`src/rtl/gf2_mul_raw_163_if.sv`:
```
// gf2_mul_raw_163_if: operand/product handshake bundle for the raw GF(2) multiplier
interface gf2_mul_raw_163_if;
    logic         in_valid;
    logic         in_ready;
    logic [162:0] a;
    logic [162:0] b;
    logic         out_valid;
    logic         out_ready;
    logic [325:0] product;
    logic         busy;
    modport master (output in_valid, a, b, out_ready, input in_ready, out_valid, product, busy);
    modport slave  (input in_valid, a, b, out_ready, output in_ready, out_valid, product, busy);
endinterface

```
`src/rtl/gf2_mul_raw_163.sv`:
```
// gf2_mul_raw_163: digit-serial carry-less 163x163 multiplier producing the unreduced 326-bit product
module gf2_mul_raw_163 #(
    parameter int DIGIT = 8
) (
    input logic               clk,
    input logic               rst_n,
    gf2_mul_raw_163_if.slave  bus
);
    localparam int NDIG = (163 + DIGIT - 1) / DIGIT;
    localparam int BW   = NDIG * DIGIT;
    localparam int CW   = NDIG > 1 ? $clog2(NDIG) : 1;
    if (DIGIT < 1 || DIGIT > 163) begin : g_bad_digit
        $error("gf2_mul_raw_163: DIGIT must be in 1..163");
    end
    typedef enum logic [1:0] {IDLE, RUN, DONE} state_t;
    state_t          state, state_nxt;
    logic [162:0]    a_reg;
    logic [BW-1:0]   b_reg;
    logic [CW-1:0]   cnt;
    logic [325:0]    acc, acc_nxt, part, prod;
    logic [DIGIT-1:0] digit;
    logic            accept;
    assign accept        = bus.in_valid && state == IDLE;
    assign digit         = b_reg[cnt*DIGIT +: DIGIT];
    assign acc_nxt       = (acc << DIGIT) ^ part;
    assign bus.in_ready  = state == IDLE;
    assign bus.out_valid = state == DONE;
    assign bus.busy      = state != IDLE;
    assign bus.product   = prod;
    // Carry-less partial product of A with the current B digit
    always_comb begin
        part = '0;
        for (int j = 0; j < DIGIT; j++)
            part = part ^ (digit[j] ? ({163'b0, a_reg} << j) : 326'b0);
    end
    // State register
    always_ff @(posedge clk or negedge rst_n)
        if (!rst_n) state <= IDLE;
        else        state <= state_nxt;
    // Next state: accept in IDLE, NDIG digit steps in RUN, hold in DONE until taken
    always_comb begin
        state_nxt = state;
        if (accept) state_nxt = RUN;
        if (state == RUN && cnt == '0) state_nxt = DONE;
        if (state == DONE && bus.out_ready) state_nxt = IDLE;
    end
    // Operand capture, MSB-first digit accumulation and product write-back
    always_ff @(posedge clk or negedge rst_n)
        if (!rst_n) begin
            a_reg <= '0;
            b_reg <= '0;
            cnt   <= '0;
            acc   <= '0;
            prod  <= '0;
        end else if (accept) begin
            a_reg <= bus.a;
            b_reg <= BW'(bus.b);
            cnt   <= CW'(NDIG - 1);
            acc   <= '0;
        end else if (state == RUN) begin
            acc <= acc_nxt;
            cnt <= cnt - CW'(1);
            if (cnt == '0) prod <= acc_nxt;
        end
endmodule

```
`src/flat_wrapper.sv`:
```
// flat-port wrapper written by rule: the top's interface ports become plain ports
module gf2_mul_raw_163_flat 
#(
    parameter int DIGIT = 8
)
  (clk, rst_n, bus_in_valid, bus_a, bus_b, bus_out_ready, bus_in_ready, bus_out_valid, bus_product, bus_busy);
  gf2_mul_raw_163_if bus_i ();
  input logic clk;
  input logic rst_n;
  input wire logic [$bits(bus_i.in_valid)-1:0] bus_in_valid;
  input wire logic [$bits(bus_i.a)-1:0] bus_a;
  input wire logic [$bits(bus_i.b)-1:0] bus_b;
  input wire logic [$bits(bus_i.out_ready)-1:0] bus_out_ready;
  output wire logic [$bits(bus_i.in_ready)-1:0] bus_in_ready;
  output wire logic [$bits(bus_i.out_valid)-1:0] bus_out_valid;
  output wire logic [$bits(bus_i.product)-1:0] bus_product;
  output wire logic [$bits(bus_i.busy)-1:0] bus_busy;
  assign bus_i.in_valid = bus_in_valid;
  assign bus_i.a = bus_a;
  assign bus_i.b = bus_b;
  assign bus_i.out_ready = bus_out_ready;
  assign bus_in_ready = bus_i.in_ready;
  assign bus_out_valid = bus_i.out_valid;
  assign bus_product = bus_i.product;
  assign bus_busy = bus_i.busy;
  gf2_mul_raw_163 #(.DIGIT(DIGIT)) u_core (.clk(clk), .rst_n(rst_n), .bus(bus_i));
endmodule
```
`config.mk`:
```
export PLATFORM = ihp-sg13g2
export DESIGN_NAME = gf2_mul_raw_163_flat
export DESIGN_NICKNAME = d
export VERILOG_FILES = /design/src/rtl/gf2_mul_raw_163_if.sv /design/src/rtl/gf2_mul_raw_163.sv /design/src/flat_wrapper.sv
export SDC_FILE = /design/constraint.sdc
export NUM_CORES = 2
export LEC_CHECK = 0
export BUFFER_PORTS_ARGS = -buffer_cell sg13g2_buf_4
export CAP_MARGIN = 20
export CORE_ASPECT_RATIO = 0.9
export CORE_UTILIZATION = 23
export CTS_CLUSTER_SIZE = 4
export DETAILED_ROUTE_END_ITERATION = 6
export GPL_TIMING_DRIVEN = 0
export PLACE_DENSITY_LB_ADDON = 0.2
export SYNTH_ARGS = -nofsm -noshare
export SYNTH_HDL_FRONTEND = slang
export SYNTH_SLANG_ARGS = --single-unit
```
`constraint.sdc`:
```
create_clock -name clk -period 2 [get_ports clk]
set_clock_uncertainty 0.05 [all_clocks]
set_input_delay 0.2 -clock clk [delete_from_list [all_inputs] [get_ports clk]]
set_output_delay 0.2 -clock clk [all_outputs]
set_load 0.05 [all_outputs]
```
==> results.md <==
- Outcome: finished, violations left
- Failing checks: fanout limit, setup timing
- Global-route wire length before repair: 507 mm
- Max transition margin: 0.768
- Worst-margin pin slew: 0.583 ns
- PortBufs: 658
- Total congestion overflow: 0
- Pins Over Slew Limit: 0
- # placed instances: 7473
- Die Y: 673 um
- Cell family with most CP delay: buffers and inverters
- Final Core Density: 0.326
- Post-synth cell types: 32
- CTS buffer count: 326
- Post-synthesis cell count: 6118
- Core ar.: 450000 um2
- Fmax: 336 MHz
- Buffers and inverters on the worst path: 9
- Worst min-delay path category: flip-flop to flip-flop
- Vias/cell: 6.05
- Synth Register Bits: 977
- YS warnings: 1
- Seq/Total Area, Yosys: 0.460
- Crit Path Category: flip-flop to flip-flop
- CP Cell Sequence: buf_16, buf_16, buf_16, mux2_1, a22oi_1, nand2_1, o21ai_1, nand3_1, buf_8, buf_2, buf_8, buf_8, buf_16, nand2_2, xnor2_1, xnor2_1, xnor2_1, buf_4, o21ai_1
- Tap cell count: 0
- Max-fanout violation count: 2
- Root Buffer: buf_16
- Clk Latency, worst-skew pair: 0.45 ns
- WL per Instance: 44.6 um
- Setup-failing EPs final: 910
- Worst-path maximum fanout: 8
- GRT Total Usage: 0.0932
- Initial antenna violation count: 31
- Vias in the first global route: 53800
- Reg clk slew, reported paths: 0.02 ns
- Crit path capture type: flip-flop
- TritonRoute pass-1 iters: 5
- Initial Utilization: 0.231
- Most frequent cells in the layout: nand2_1, dfrbpq_1, buf_1
- Critical path arrival: 3.24 ns
- Routed Antenna Nets: 0
- CP max stage delay: 0.49 ns
- I/O pins: 659
- Tcrit/Tclk final: 1.49
- Ys flop type: dfrbpq_1
- Synth top area share: 0.460
- Area growth syn-to-layout: 40.8%
- DRT iter0 DRCs: 2641
- Fin crit period: 2.98 ns
- Nets: 8674
- Synth Net Count: 6448
- Die area: 501000 um2
- Post-synth top area cell: dfrbpq_1
- Max Cap Violations: 0
- Final hold violations: 0
- Worst setup margin: -0.976 ns
- Post-route DRC: 0
- Commonest non-fill, non-tap cell in the layout: nand2_1
- Drt total wl: 373 mm
- Largest net degree at the start of global routing: 17
- Slowest cell on crit path: nand3_1
- Top cells by area, synth: dfrbpq_1, xnor2_1, nand2_1, o21ai_1, xor2_1
- Worst EP required: 2.27 ns
- Synth Area per Inst: 17.0 um2
- Final Instance Count excl. Fillers: 8363
- # H-tree levels: 6
- Critical path's most frequent cell: buf_16
- Die width: 744 um
- Crit start category: flip-flop
- RSZ-0062 raised after global routing: yes
- Clk sinks: 977
- Rows: 168
- CTS tree: built
- GP Congestion: 0.509
- Dpl hpwl: 298 mm
- Post-Syn Area: 104000 um2
- Largest register FFs: 326
- Vias: 50600
- Clock Path Buffers: 4
- Layout cell share with drive strength beyond 1: 0.214
-- cell usage after synthesis, types with 17 or more instances --
library cell  number
buf_8            127
buf_4             45
mux2_1           364
inv_1            151
o21ai_1          820
nand2_1         1487
buf_1            311
xor2_1           478
mux4_1            17
buf_2             92
a22oi_1           21
xnor2_1          818
nand3_1          326
dfrbpq_1         977
-- per-stage QoR --
stage	TNS [ns]	area (um2)	worst slack, ns	hold WS, ns
2_1_floorplan	0	104000	0.134	0.216
3_3_place_gp	-5203.44	114000	-5.87	0.226
3_5_place_dp	-1196.17	119000	-3.16	0.228
4_1_cts	-521.62	144000	-1.11	0.0673
5_1_grt	-647.74	146000	-1.24	0.0491
6_report	-420.51	146000	-0.976	0.230
-- worst reg2reg max path, delay by kind of cell, from the launching register on --
kind	cells	stage delay (ns)
buffers and inverters	9	0.97
and+or+nand+nor	3	0.60
AOI/OAI and AO/OA	3	0.41
xor gates and xnor gates	3	0.38
DFF	1	0.25
muxes	1	0.20
-- repair_timing --
item,in CTS,in global routing
hold buffers,328,0
setup buffers,152,74
endpoints found under the hold margin,330,0
pin swaps,294,429
gates resized for setup,404,281
setup endpoints to repair,945,953
-- metal layers --
layer | vias up | global-route usage | wire length (um) | part of all wire
Metal5 | - | 0 | 163 | 0.00044
Metal3 | 879 | 0.158 | 173000 | 0.46
Metal1 | 25100 | - | - | -
Metal4 | 17 | 0.00236 | 9240 | 0.025
Metal2 | 24600 | 0.218 | 190000 | 0.51
-- cell families (layout without fill, tap and decap cells) --
family	count (synthesis)	in the layout	synth area share
simple gates	1875	1875	0.138
xor+xnor	1296	1296	0.181
flops	977	977	0.460
compound gates	852	852	0.0749
buf+inv	737	2974	0.0765
mux	381	381	0.0697
other cells	0	8	0
-- layout make-up --
type | count | area [um2]
Multi-Input combinational cell | 4404 | 49000
Antenna cell | 8 | 43.5
Timing Repair Buffer | 1906 | 25700
Clock inverter | 2 | 12.7
Buffer | 575 | 7790
Fill cell | 28900 | 303000
Sequential cell | 977 | 47900
Clock buffer | 337 | 15300
Inverter | 154 | 851
-- final timing paths --
kind | cells past startpoint | from | endpoint | slack [ns]
worst min register to register | 2 | u_core.bus.product[91] | u_core.bus.product[91] | 0.23
min in group asynchronous | 3 | rst_n | u_core.bus.product[42] | 0.49
max in group asynchronous | 7 | rst_n | u_core.a_reg[14] | -0.03
worst max register to register | 19 | u_core.cnt[2] | u_core.bus.product[122] | -0.98
worst max-delay path | 19 | u_core.cnt[2] | u_core.bus.product[122] | -0.98
worst min-delay path | 2 | u_core.bus.product[91] | u_core.bus.product[91] | 0.23
Power is not shown: default switching activity piles up to over one toggle a cycle in this logic, so the estimate is an artifact.
